==> src/rtl/scope_pkg.sv <==
// Shared types and constants for the waveform capture path and the display draw path.
// Contents: capture state encoding, trigger mode encoding, default buffer geometry.
package scope_pkg;

    localparam int unsigned ScopeDepth = 1280;  // one sample per horizontal pixel
    localparam int unsigned ScopeAw    = 11;    // covers ScopeDepth-1
    localparam int unsigned ScopeDw    = 10;    // audio sample width

    typedef enum logic [2:0] {
        StIdle    = 3'd0,
        StPrefill = 3'd1,
        StArmed   = 3'd2,
        StCapture = 3'd3,
        StHold    = 3'd4
    } state_e;

    typedef enum logic [1:0] {
        ModeAuto   = 2'd0,
        ModeNormal = 2'd1,
        ModeSingle = 2'd2,
        ModeFree   = 2'd3
    } mode_e;

endpackage

==> src/rtl/trig_detect.sv <==
// Rising-edge trigger detector with auto-mode timeout.
// Ports:
//   clk_i, rst_i     clock, synchronous active-high reset
//   sample_valid_i   qualifies sample_i
//   sample_i         current sample
//   trig_level_i     rising-edge threshold
//   armed_i          detection enabled (controller is ARMED and not free-running)
//   auto_en_i        force a trigger after AUTO_TIMEOUT armed samples
//   trig_hit_o       trigger on the current valid sample
module trig_detect #(
    parameter int unsigned DW           = 10,
    parameter int unsigned AUTO_TIMEOUT = 4000
) (
    input  logic          clk_i,
    input  logic          rst_i,
    input  logic          sample_valid_i,
    input  logic [DW-1:0] sample_i,
    input  logic [DW-1:0] trig_level_i,
    input  logic          armed_i,
    input  logic          auto_en_i,
    output logic          trig_hit_o
);

    localparam int unsigned TW = $clog2(AUTO_TIMEOUT + 1);

    logic [DW-1:0] prev_q, prev_d;
    logic [TW-1:0] tmo_q, tmo_d;
    logic          edge_hit, tmo_hit;

    always_comb begin
        edge_hit   = (prev_q < trig_level_i) && (sample_i >= trig_level_i);
        // Counter holds the number of armed samples already seen, so the
        // AUTO_TIMEOUT-th armed sample is the one that gets forced.
        tmo_hit    = auto_en_i && (tmo_q == TW'(AUTO_TIMEOUT - 1));
        trig_hit_o = armed_i && sample_valid_i && (edge_hit || tmo_hit);

        prev_d = sample_valid_i ? sample_i : prev_q;

        tmo_d = tmo_q;
        if (!armed_i || trig_hit_o) begin
            tmo_d = '0;
        end else if (sample_valid_i) begin
            tmo_d = tmo_q + TW'(1);
        end
    end

    always_ff @(posedge clk_i) begin
        if (rst_i) begin
            prev_q <= '1;  // all-ones: nothing can be "below" it, so no false first edge
            tmo_q  <= '0;
        end else begin
            prev_q <= prev_d;
            tmo_q  <= tmo_d;
        end
    end

endmodule

==> src/rtl/waveform_capture_ctrl.sv <==
// Triggered capture controller for the waveform display buffer.
// Sequences pre-trigger fill, trigger detection, post-trigger capture and display hold,
// producing buffer write strobes and the trigger-aligned frame start pointer.
// Ports:
//   clk_sample, reset           sole clock, synchronous active-high reset
//   sample_valid, sample_in     incoming audio samples
//   trig_level, mode, rearm     trigger threshold, trigger mode, single-shot rearm
//   wr_en, wr_addr, wr_data     buffer write port (registered, 1 cycle latency)
//   frame_start, frame_valid    leftmost displayed sample, frozen-frame flag
//   triggered, state_o          trigger pulse, debug state
module waveform_capture_ctrl
    import scope_pkg::*;
#(
    parameter int unsigned DEPTH        = ScopeDepth,
    parameter int unsigned AW           = ScopeAw,
    parameter int unsigned DW           = ScopeDw,
    parameter int unsigned PRE          = 320,
    parameter int unsigned AUTO_TIMEOUT = 4000,
    parameter int unsigned HOLD_SAMPLES = 2000
) (
    input  logic          clk_sample,
    input  logic          reset,
    input  logic          sample_valid,
    input  logic [DW-1:0] sample_in,
    input  logic [DW-1:0] trig_level,
    input  logic [1:0]    mode,
    input  logic          rearm,
    output logic          wr_en,
    output logic [AW-1:0] wr_addr,
    output logic [DW-1:0] wr_data,
    output logic [AW-1:0] frame_start,
    output logic          frame_valid,
    output logic          triggered,
    output logic [2:0]    state_o
);

    localparam int unsigned CntMax   = (DEPTH > HOLD_SAMPLES) ? DEPTH : HOLD_SAMPLES;
    localparam int unsigned CntW     = $clog2(CntMax + 1);
    localparam logic [AW:0] DepthExt = (AW + 1)'(DEPTH);

    function automatic logic [AW-1:0] addr_inc(input logic [AW-1:0] a);
        return (a == AW'(DEPTH - 1)) ? '0 : a + AW'(1);
    endfunction

    function automatic logic [AW-1:0] addr_sub(input logic [AW-1:0] a, input logic [AW-1:0] b);
        logic [AW:0] diff;
        diff = {1'b0, a} - {1'b0, b};
        if (diff[AW]) begin
            diff = diff + DepthExt;
        end
        return diff[AW-1:0];
    endfunction

    state_e        state_q, state_d;
    mode_e         mode_q, mode_d;
    logic [AW-1:0] ptr_q, ptr_d;
    logic [CntW-1:0] cnt_q, cnt_d;  // PREFILL, CAPTURE and HOLD progress share one counter
    logic          wr_en_q, wr_en_d;
    logic [AW-1:0] wr_addr_q, wr_addr_d;
    logic [DW-1:0] wr_data_q, wr_data_d;
    logic [AW-1:0] frame_start_q, frame_start_d;
    logic          frame_valid_q, frame_valid_d;
    logic          triggered_q, triggered_d;
    logic          do_write, enter_pre, trig_hit;

    trig_detect #(
        .DW           (DW),
        .AUTO_TIMEOUT (AUTO_TIMEOUT)
    ) u_trig_detect (
        .clk_i          (clk_sample),
        .rst_i          (reset),
        .sample_valid_i (sample_valid),
        .sample_i       (sample_in),
        .trig_level_i   (trig_level),
        .armed_i        ((state_q == StArmed) && (mode_q != ModeFree)),
        .auto_en_i      (mode_q == ModeAuto),
        .trig_hit_o     (trig_hit)
    );

    always_comb begin
        state_d       = state_q;
        mode_d        = mode_q;
        ptr_d         = ptr_q;
        cnt_d         = cnt_q;
        wr_en_d       = 1'b0;
        wr_addr_d     = wr_addr_q;
        wr_data_d     = wr_data_q;
        frame_start_d = frame_start_q;
        frame_valid_d = frame_valid_q;
        triggered_d   = 1'b0;
        do_write      = 1'b0;
        enter_pre     = 1'b0;

        unique case (state_q)
            StIdle: enter_pre = 1'b1;
            StPrefill: begin
                if (sample_valid) begin
                    do_write = 1'b1;
                    if (cnt_q == CntW'(PRE - 1)) begin
                        state_d = StArmed;
                        cnt_d   = '0;
                    end else begin
                        cnt_d = cnt_q + CntW'(1);
                    end
                end
            end
            StArmed: begin
                if (sample_valid) begin
                    do_write = 1'b1;
                    if (mode_q == ModeFree) begin
                        frame_start_d = addr_inc(ptr_q);
                    end else if (trig_hit) begin
                        frame_start_d = addr_sub(ptr_q, AW'(PRE));
                        triggered_d   = 1'b1;
                        state_d       = StCapture;
                        cnt_d         = '0;
                    end
                end
            end
            StCapture: begin
                if (sample_valid) begin
                    do_write = 1'b1;
                    if (cnt_q == CntW'(DEPTH - PRE - 2)) begin
                        state_d       = StHold;
                        frame_valid_d = 1'b1;
                        cnt_d         = '0;
                    end else begin
                        cnt_d = cnt_q + CntW'(1);
                    end
                end
            end
            StHold: begin
                if (sample_valid) begin
                    if (mode_q == ModeSingle) begin
                        enter_pre = rearm;
                    end else if (cnt_q == CntW'(HOLD_SAMPLES - 1)) begin
                        enter_pre = 1'b1;
                    end else begin
                        cnt_d = cnt_q + CntW'(1);
                    end
                end
            end
            default: state_d = StIdle;
        endcase

        if (do_write) begin
            wr_en_d   = 1'b1;
            wr_addr_d = ptr_q;
            wr_data_d = sample_in;
            ptr_d     = addr_inc(ptr_q);
        end

        // Every PREFILL entry restarts the buffer at address 0 and latches the mode.
        if (enter_pre) begin
            state_d       = StPrefill;
            mode_d        = mode_e'(mode);
            ptr_d         = '0;
            cnt_d         = '0;
            frame_valid_d = 1'b0;
        end
    end

    always_ff @(posedge clk_sample) begin
        if (reset) begin
            state_q       <= StIdle;
            mode_q        <= ModeAuto;
            ptr_q         <= '0;
            cnt_q         <= '0;
            wr_en_q       <= 1'b0;
            wr_addr_q     <= '0;
            wr_data_q     <= '0;
            frame_start_q <= '0;
            frame_valid_q <= 1'b0;
            triggered_q   <= 1'b0;
        end else begin
            state_q       <= state_d;
            mode_q        <= mode_d;
            ptr_q         <= ptr_d;
            cnt_q         <= cnt_d;
            wr_en_q       <= wr_en_d;
            wr_addr_q     <= wr_addr_d;
            wr_data_q     <= wr_data_d;
            frame_start_q <= frame_start_d;
            frame_valid_q <= frame_valid_d;
            triggered_q   <= triggered_d;
        end
    end

    assign wr_en       = wr_en_q;
    assign wr_addr     = wr_addr_q;
    assign wr_data     = wr_data_q;
    assign frame_start = frame_start_q;
    assign frame_valid = frame_valid_q;
    assign triggered   = triggered_q;
    assign state_o     = state_q;

endmodule

==> config.mk <==
export PLATFORM = asap7
export DESIGN_NAME = waveform_capture_ctrl
export DESIGN_NICKNAME = d
export VERILOG_FILES = /design/src/rtl/scope_pkg.sv /design/src/rtl/trig_detect.sv /design/src/rtl/waveform_capture_ctrl.sv
export SDC_FILE = /design/constraint.sdc
export NUM_CORES = 1
export LEC_CHECK = 0
export ABC_AREA = 1
export BUFFER_PORTS_ARGS = -buffer_cell BUFx2_ASAP7_75t_R
export CAP_MARGIN = 20
export CORE_ASPECT_RATIO = 0.75
export CORE_UTILIZATION = 47
export CORNER = TC
export DETAILED_ROUTE_END_ITERATION = 16
export GPL_ROUTABILITY_DRIVEN = 0
export PLACE_DENSITY = 0.68
export SYNTH_ARGS = -nofsm -noshare
export SYNTH_HDL_FRONTEND = slang
export SYNTH_HIERARCHICAL = 1
export SYNTH_MINIMUM_KEEP_SIZE = 0
export SYNTH_SLANG_ARGS = --single-unit
export TNS_END_PERCENT = 10
==> constraint.sdc <==
# times in ps, capacitances in fF
create_clock -name clk_sample -period 750 [get_ports clk_sample]
set_clock_uncertainty 20 [all_clocks]
set_input_delay 187.5 -clock clk_sample [delete_from_list [all_inputs] [get_ports clk_sample]]
set_output_delay 187.5 -clock clk_sample [all_outputs]
set_load 0.5 [all_outputs]
==> flow_summary.json, run 1 <==
{
  "p_per_area_nw_per_um2": 3540,
  "whs_path_depth": 1,
  "worst_pin_slew_ps": 226,
  "yosysTopAreaCellShare": 0.327,
  "vias": 5013,
  "r2r-start": "state_o[2]",
  "min_from": "u_trig_detect/prev_q[0]",
  "rows": 40,
  "route.detailed.drc": 0,
  "core_sq_um": 157,
  "mostFrequentLayoutCell": "INVx1",
  "fin_area_sq_um": 83.1,
  "endpoint_kind": "flop",
  "layout_common_cells": "INVx1 (85), DFFHQNx1 (84), NAND2x1 (69)",
  "htree_levels": 3,
  "crit_arrival_ps": 544,
  "cp_common_cell": "NOR2x1",
  "drt-total-wl_mm": 1.34,
  "diodes": 0,
  "maxSlewViolCount": 0,
  "rr_worst_depth": 15,
  "drive_gt1_frac": 0.349,
  "syn2layout_area_growth_pct": 10.9,
  "root_buffer": "BUFx4",
  "finalHoldViolCount": 0,
  "grt_max_degree": 37,
  "fp.dieW_um": 16.6,
  "p_comb_frac": 0.159,
  "worstSetupPathType": "primary input to flop",
  "clockBufferDepth": 2,
  "dp_hpwl_mm": 1.01,
  "insertion_delay_ps": 65,
  "drt_iter0_markers": 59,
  "reg2reg_to": "cnt_q[3]",
  "path_cells": "BUFx2 > INVx2 > NOR2x1 > NOR2x1 > NAND2x1 > NOR2x1 > NOR2x1 > OAI21x1 > AOI21x1 > NOR2x1 > INVx1 > NOR2x1 > NOR2x2 > NOR2x1 > NAND2x1 > AOI21x1 > BUFx3 > OR2x2 > AOI21x1",
  "cts.clk_slew.worst_paths_ps": 26,
  "p_clk_frac": 0.363,
  "crit_cells": 19,
  "cts_sinks": 84,
  "critical_path_required_ps": 779,
  "rrSetupSlack_ps": 292,
  "synth_top_area_cell": "DFFHQNx1",
  "period_needed_ps": 515,
  "final_nets": 694,
  "yosysSeqAreaShare": 0.327,
  "tritoncts": "done",
  "synthTopCellsByArea": "DFFHQNx1 (33%), OA21x2 (8.3%), NAND2x1 (8.1%)",
  "yosys_most_used_dff": "DFFHQNx1",
  "groute.usage.overall": 0.0792,
  "timing.fmax_ghz": 1.94,
  "grt_overflow": 0,
  "cts_setup_buffers": 0,
  "cts_resized": 0,
  "worst-path-max-fanout": 11,
  "worstHoldEndpoint": "u_trig_detect/prev_q[0]",
  "p_sw_frac": 0.268,
  "cpMaxStageDelayCell": "BUFx3",
  "crit_buf_inv": 4,
  "p_int_w": 0.000216,
  "synth_nets": 635,
  "wl_per_cell_um": 1.78,
  "ys_types": 33,
  "yosys_register_bits": 84,
  "die_area_sq_um": 214,
  "viasPerCell": 6.66,
  "die_h_um": 12.9,
  "nFillCells": 865,
  "ir_drop_v": 0.00150,
  "maxCapViolations": 0,
  "startpoint_type": "primary input",
  "port-buffer-count": 63,
  "syn_inst": 609,
  "finalSetupViolations": 0,
  "cts_made_buffers": 9,
  "fin_hold_ws_ps": 33.1,
  "drtPass1Iterations": 3,
  "crit_family": "simple AND/OR/NAND/NOR gates",
  "outcome": "complete, no violations",
  "period_share": 0.686,
  "io-pin-count": 64,
  "postPlaceCellArea_sq_um": 80.5,
  "initial_utilization": 0.478,
  "switching_power_w": 0.0000788,
  "min_path_type": "flop to flop",
  "ant_nets": 0,
  "relSlewSlack": 0.293,
  "power_frac_seq": 0.478,
  "critPathMaxStageDelay_ps": 46,
  "netlist_area_sq_um": 74.9,
  "grt_pass1_wl_mm": 2.23,
  "avgSynthCellArea_sq_um": 0.123,
  "ys_async_sr_fraction": 0,
  "grt_pass1_vias": 4906,
  "finalSetupTns_ps": 0,
  "ys_warn_count": 33,
  "p_leak_nw": 74.5,
  "ctsHoldBuffers": 0,
  "rsz0062_at_grt": "false"
}
sequential cells by signal, indices dropped and copies added (netlist names):
| name | count |
|---|---|
| frame_start | 11 |
| wr_data | 10 |
| u_trig_detect/tmo_q | 12 |
| frame_valid | 1 |
| ptr_q | 11 |
| cnt_q | 11 |
| wr_en | 1 |
| u_trig_detect/prev_q | 10 |
| state_o | 3 |
| mode_q | 2 |
| wr_addr | 11 |
| triggered | 1 |
per-stage QoR:
| step | total power, W | utilization | instances | setup WS, ps |
|---|---|---|---|---|
| 2_1_floorplan | 0.000183 | - | 609 | 242 |
| 3_5_place_dp | 0.000193 | 0.513 | 737 | 168 |
| 5_1_grt | 0.000303 | 0.530 | 753 | 224 |
| 3_3_place_gp | 0.000193 | 0.513 | 737 | 170 |
| 6_report | 0.000294 | 0.530 | 753 | 235 |
| 4_1_cts | 0.000296 | 0.530 | 753 | 237 |
metal layers:
layer	up-vias	global-route usage	routed length, um
M1	2052	-	-
M2	2712	0.181	564
M3	208	0.160	648
M4	41	0.0278	97
M5	0	0.0165	29
M6	0	0	0
M7	-	0	0
Yosys cell counts, types with 3 or more instances:
cell / instances
INVx1: 85
INVx2: 9
OA21x2: 61
NOR2x1: 59
BUFx2: 15
AND2x2: 17
OAI21x1: 26
OR3x1: 3
AOI21x1: 40
NOR3x1: 6
AND4x1: 7
XOR2x2: 27
OR2x2: 7
XNOR2x2: 5
NAND2x1: 69
NOR2x2: 17
NAND3x1: 15
DFFHQNx1: 84
AND3x1: 11
AO21x1: 29
kinds of logic after synthesis:
family                   after synthesis  share of synthesized area
AO/OA/AOI/OAI                        162                      0.231
XOR/XNOR                              32                     0.0685
adder cells (fa/ha/maj)                2                    0.00350
buffers and inverters                115                     0.0812
flip-flops                            84                      0.327
AND/OR/NAND/NOR                      214                      0.289
worst register-to-register path: stages, from the launching register on:
cell and delay, ps:
DFFHQNx1 77, INVx4 24, NOR2x2 18, NAND2x2 27
NOR2x1 22, NAND2x1 24, NOR2x1 20, INVx1 16
NOR2x1 21, NOR2x2 19, NOR2x1 16, NAND2x1 17
AOI21x1 31, BUFx3 47, OR2x2 31, AOI21x1 12
power groups by stage:
stage | clock, W | combinational [W] | sequential [W]
floorplan | 0 | 0.0000368 | 0.000146
global placement | 0 | 0.0000465 | 0.000146
detailed placement | 0 | 0.0000469 | 0.000146
CTS | 0.000108 | 0.0000471 | 0.000141
global route | 0.000113 | 0.0000493 | 0.000141
finish | 0.000107 | 0.0000467 | 0.000141
final cells by class:
class | count | area (sq um) | area share
clock buffer | 14 | 2.19 | 0.0263
clock inverter | 2 | 0.394 | 0.00474
inverter | 96 | 4.40 | 0.0530
multi-input combinational | 410 | 44.3 | 0.534
sequential | 84 | 24.5 | 0.295
tap | 80 | 2.33 | 0.0281
timing repair buffer | 67 | 4.94 | 0.0595
worst max path at each step:
stage,from,to,slack (ps)
finish,sample_in[2],cnt_q[3],235
detailed placement,sample_in[2],cnt_q[3],168
global placement,sample_in[2],cnt_q[3],170
global route,trig_level[1],cnt_q[4],224
floorplan,sample_in[2],cnt_q[10],242
CTS,sample_in[2],cnt_q[3],237
(Power assumes the default switching activity.)
==> inputs of run 2 (changes only) <==
--- a/config.mk
+++ b/config.mk
@@ -13,7 +13,7 @@
 export CORNER = TC
 export DETAILED_ROUTE_END_ITERATION = 16
 export GPL_ROUTABILITY_DRIVEN = 0
-export PLACE_DENSITY = 0.68
+export PLACE_DENSITY = 0.7
 export SYNTH_ARGS = -nofsm -noshare
 export SYNTH_HDL_FRONTEND = slang
 export SYNTH_HIERARCHICAL = 1
==> constraint.sdc (replaced) <==
# times in ps, capacitances in fF
create_clock -name clk_sample -period 460 [get_ports clk_sample]
set_clock_uncertainty 20 [all_clocks]
set_input_delay 115 -clock clk_sample [delete_from_list [all_inputs] [get_ports clk_sample]]
set_output_delay 115 -clock clk_sample [all_outputs]
set_load 0.5 [all_outputs]
==> flow_summary.json, run 2 (synthesized netlist as in run 1, its figures left out) <==
{
  "outcome": "complete, no violations",
  "critPathMaxStageDelay_ps": 76,
  "crit_buf_inv": 3,
  "grt_overflow": 0,
  "worstSetupPathType": "flop to flop",
  "min_path_type": "flop to flop",
  "p_leak_nw": 76.4,
  "whs_path_depth": 1,
  "worst_pin_slew_ps": 119,
  "crit_family": "simple AND/OR/NAND/NOR gates",
  "cts_setup_buffers": 0,
  "clockBufferDepth": 2,
  "rsz0062_at_grt": "false",
  "finalSetupTns_ps": 0,
  "largest_reg_flops": 12,
  "drt-total-wl_mm": 1.34,
  "drtPass1Iterations": 3,
  "grt_pass1_vias": 4951,
  "r2r-start": "state_o[2]",
  "cts_made_buffers": 9,
  "endpoint_kind": "flop",
  "ctsHoldBuffers": 0,
  "top_register": "u_trig_detect/tmo_q",
  "drt_iter0_markers": 112,
  "groute.usage.overall": 0.0794,
  "drive_gt1_frac": 0.364,
  "core_sq_um": 157,
  "finalHoldViolCount": 0,
  "cts_resized": 0,
  "critical_path_required_ps": 491,
  "period_share": 0.894,
  "relSlewSlack": 0.629,
  "cts.clk_slew.worst_paths_ps": 26,
  "fp.dieW_um": 16.6,
  "min_from": "u_trig_detect/prev_q[0]",
  "layout_common_cells": "INVx1 (85), DFFHQNx1 (84), NAND2x1 (69)",
  "grt_max_degree": 36,
  "ant_nets": 0,
  "rows": 40,
  "final_util": 0.537,
  "setup_ws_ps": 48.9,
  "rr_worst_depth": 15,
  "reg2reg_to": "cnt_q[0]",
  "die_h_um": 12.9,
  "dp_hpwl_mm": 1.03,
  "viasPerCell": 6.61,
  "rrSetupSlack_ps": 49,
  "wl_per_cell_um": 1.75,
  "mostFrequentLayoutCell": "INVx1",
  "fin_area_sq_um": 84.2,
  "htree_levels": 3,
  "cts_sinks": 84,
  "vias": 5080,
  "root_buffer": "BUFx4",
  "diodes": 0,
  "grt_pass1_wl_mm": 2.24,
  "finalSetupViolations": 0,
  "final_nets": 710,
  "path_cells": "INVx4 > NOR2x2 > NAND2x2 > NOR2x1 > NAND2x1 > NOR2x1 > INVx1 > NOR2x1 > NOR2x2 > NOR2x1 > NAND2x1 > AOI21x1 > BUFx6f > OR2x2 > AOI21x1",
  "tritoncts": "done",
  "ir_drop_v": 0.00188,
  "io-pin-count": 64,
  "postPlaceCellArea_sq_um": 82.1,
  "cp_common_cell": "NOR2x1",
  "period_needed_ps": 411,
  "port-buffer-count": 63,
  "timing.fmax_ghz": 2.43,
  "route.detailed.drc": 0,
  "startpoint_type": "flop",
  "insertion_delay_ps": 66,
  "die_area_sq_um": 214,
  "crit_cells": 15,
  "crit_arrival_ps": 442,
  "maxSlewViolCount": 0,
  "worstHoldEndpoint": "u_trig_detect/prev_q[0]",
  "cpMaxStageDelayCell": "DFFHQNx1",
  "syn2layout_area_growth_pct": 12.4,
  "maxCapViolations": 0,
  "initial_utilization": 0.478,
  "place_ws_ps": -14.9,
  "p_per_area_nw_per_um2": 5540,
  "worst-path-max-fanout": 11
}
[run 2: area by class of cell]
type / count / area [sq um]
clock buffer: 13 / 1.79
clock inverter: 3 / 0.277
fill: 869 / 72.7
inverter: 96 / 4.40
multi-input combinational: 410 / 44.3
sequential: 84 / 24.5
tap: 80 / 2.33
timing repair buffer: 83 / 6.58
[run 2: worst max-delay path by stage]
stage / slack (ps) / endpoint / from
2_1_floorplan: 24 / cnt_q[10] / sample_in[2]
3_3_place_gp: -9 / cnt_q[3] / sample_in[2]
3_5_place_dp: -15 / cnt_q[3] / sample_in[2]
4_1_cts: 51 / cnt_q[0] / state_o[2]
5_1_grt: 36 / cnt_q[0] / state_o[2]
6_report: 49 / cnt_q[0] / state_o[2]
[run 2: layer usage]
| layer | vias up | GRT usage | wire length [um] |
|---|---|---|---|
| M6 | 0 | 0 | 0 |
| M1 | 2084 | - | - |
| M4 | 46 | 0.0283 | 98 |
| M5 | 0 | 0.0183 | 33 |
| M2 | 2757 | 0.185 | 581 |
| M7 | - | 0 | 0 |
| M3 | 193 | 0.156 | 628 |
[run 2: per-stage QoR]
stage,cells,total power (W),hold WS (ps)
floorplan,609,0.000298,29.9
global placement,753,0.000319,32.0
detailed placement,753,0.000319,32.5
CTS,769,0.000470,32.2
global route,769,0.000481,33.1
finish,769,0.000466,33.0
[run 2: where the power goes]
group	leakage (nW)	switching, W	total (W)	internal [W]
sequential	18.6	0.00000535	0.000229	0.000224
clock	2.70	0.0000792	0.000157	0.0000774
combinational	55.1	0.0000453	0.0000804	0.0000351
==> inputs of run 3 (changes only) <==
--- a/config.mk
+++ b/config.mk
@@ -8,12 +8,13 @@
 export ABC_AREA = 1
 export BUFFER_PORTS_ARGS = -buffer_cell BUFx2_ASAP7_75t_R
 export CAP_MARGIN = 20
-export CORE_ASPECT_RATIO = 0.75
+export CORE_ASPECT_RATIO = 0.8
 export CORE_UTILIZATION = 47
 export CORNER = TC
 export DETAILED_ROUTE_END_ITERATION = 16
 export GPL_ROUTABILITY_DRIVEN = 0
 export PLACE_DENSITY = 0.7
+export SLEW_MARGIN = 20
 export SYNTH_ARGS = -nofsm -noshare
 export SYNTH_HDL_FRONTEND = slang
 export SYNTH_HIERARCHICAL = 1
==> flow_summary.json, run 3 (synthesized netlist as in run 1, its figures left out) <==
{
  "finalSetupViolations": 0,
  "outcome": "complete, no violations",
  "p_per_area_nw_per_um2": 5170,
  "layout_common_cells": "INVx1 (85), DFFHQNx1 (84), NAND2x1 (69)",
  "p_leak_nw": 76.4,
  "grt_pass1_wl_mm": 2.26,
  "cts_resized": 0,
  "whs_path_depth": 1,
  "groute.usage.overall": 0.0801,
  "ir_drop_v": 0.00212,
  "cts_made_buffers": 9,
  "crit_arrival_ps": 443,
  "drt_iter0_markers": 81,
  "clockBufferDepth": 2,
  "route.detailed.drc": 0,
  "die_area_sq_um": 214,
  "place_ws_ps": -19.1,
  "power_w": 0.000436,
  "htree_levels": 3,
  "initial_utilization": 0.482,
  "multi_input_area_sq_um": 44.3,
  "grt_max_degree": 37,
  "worst-path-max-fanout": 13,
  "min_path_type": "flop to flop",
  "p_sw_frac": 0.288,
  "finalHoldViolCount": 0,
  "cts.clk_slew.worst_paths_ps": 25,
  "drt-total-wl_mm": 1.34,
  "cpMaxStageDelayCell": "DFFHQNx1",
  "io-pin-count": 64,
  "path_cells": "INVx4 > NOR2x2 > NAND2x2 > NOR2x1 > NAND2x1 > NOR2x1 > INVx1 > NOR2x1 > NOR2x2 > NOR2x1 > NAND2x1 > AOI21x1 > BUFx6f > OR2x2 > AOI21x1",
  "fin_area_sq_um": 84.4,
  "p_int_w": 0.000311,
  "maxSlewViolCount": 0,
  "switching_power_w": 0.000126,
  "fp.dieW_um": 16.1,
  "period_share": 0.892,
  "grt_pass1_vias": 4965,
  "p_comb_frac": 0.187,
  "mostFrequentLayoutCell": "INVx1",
  "die_h_um": 13.3,
  "critPathMaxStageDelay_ps": 76,
  "power_frac_seq": 0.526,
  "rsz0062_at_grt": "false",
  "timing.fmax_ghz": 2.44,
  "core_sq_um": 155,
  "grt_overflow": 0,
  "relSlewSlack": 0.691,
  "wl_per_cell_um": 1.72,
  "tritoncts": "done",
  "ctsHoldBuffers": 0,
  "min_from": "u_trig_detect/prev_q[0]",
  "final_nets": 717,
  "worst_pin_slew_ps": 98.8,
  "cts_sinks": 84,
  "insertion_delay_ps": 65,
  "root_buffer": "BUFx4",
  "startpoint_type": "flop",
  "drive_gt1_frac": 0.371,
  "fin_hold_ws_ps": 32.3,
  "reg2reg_to": "cnt_q[9]",
  "worstHoldEndpoint": "u_trig_detect/prev_q[0]",
  "p_clk_frac": 0.287,
  "r2r-start": "state_o[2]",
  "regArea_sq_um": 24.5,
  "viasPerCell": 6.51,
  "setup_ws_ps": 49.6,
  "dp_hpwl_mm": 1.05,
  "ant_nets": 0,
  "largest_reg_flops": 12,
  "postPlaceCellArea_sq_um": 82.9,
  "rrSetupSlack_ps": 50,
  "period_needed_ps": 410,
  "critical_path_required_ps": 492,
  "drtPass1Iterations": 3,
  "final_util": 0.543,
  "diodes": 0,
  "nFillCells": 818,
  "port-buffer-count": 63,
  "cts_setup_buffers": 0,
  "endpoint_kind": "flop",
  "syn2layout_area_growth_pct": 12.7,
  "rr_worst_depth": 15,
  "cp_common_cell": "NOR2x1",
  "worstSetupPathType": "flop to flop",
  "maxCapViolations": 0,
  "rows": 41,
  "vias": 5063,
  "top_register": "u_trig_detect/tmo_q"
}
## run 3: changes by cell type in the layout (fill, tap and decap cells not counted), sizes merged
| cell | before | now |
|---|---|---|
| BUF | 96 | 103 |
## run 3: through the flow
stage,TNS [ps],cells
finish,0,778
global route,0,778
CTS,0,778
detailed placement,-126,762
global placement,-59.7,762
floorplan,0,609
## run 3: final cells by class
| type | instances | area share |
|---|---|---|
| Clock buffer | 13 | 0.0154 |
| Timing Repair Buffer | 90 | 0.0858 |
| Tap cell | 82 | 0.0283 |
| Multi-Input combinational cell | 410 | 0.525 |
| Inverter | 96 | 0.0522 |
| Clock inverter | 3 | 0.00294 |
| Sequential cell | 84 | 0.290 |
## run 3: metal layers
| metal | global-route usage | routed length (um) | vias to the layer above |
|---|---|---|---|
| M7 | 0 | 0 | - |
| M6 | 0 | 0 | 0 |
| M5 | 0.0197 | 35 | 0 |
| M4 | 0.0318 | 125 | 40 |
| M3 | 0.153 | 612 | 217 |
| M2 | 0.188 | 568 | 2708 |
| M1 | - | - | 2098 |
## run 3: power groups by stage
stage               Combinational [W]  Clock [W]  Sequential, W
floorplan                   0.0000600          0       0.000238
global placement            0.0000812          0       0.000239
detailed placement          0.0000819          0       0.000239
CTS                         0.0000822   0.000128       0.000230
global route                0.0000861   0.000136       0.000230
finish                      0.0000817   0.000125       0.000229
## run 3: worst max path at each step
stage                 startpoint  slack, ps  cells after the start   endpoint
finish                state_o[2]         50                     15   cnt_q[9]
global route          state_o[2]         34                     15   cnt_q[9]
CTS                   state_o[2]         52                     15   cnt_q[9]
detailed placement  sample_in[2]        -19                     19   cnt_q[9]
global placement    sample_in[2]        -11                     19   cnt_q[9]
floorplan           sample_in[2]         24                     18  cnt_q[10]
## run 3: worst max-delay path: cells and delay by family, from the launching register on
kind	cells	cell delay, ps
and+or+nand+nor	10	199
DFF	1	76
buffers and inverters	3	67
AOI/OAI and AO/OA	2	29
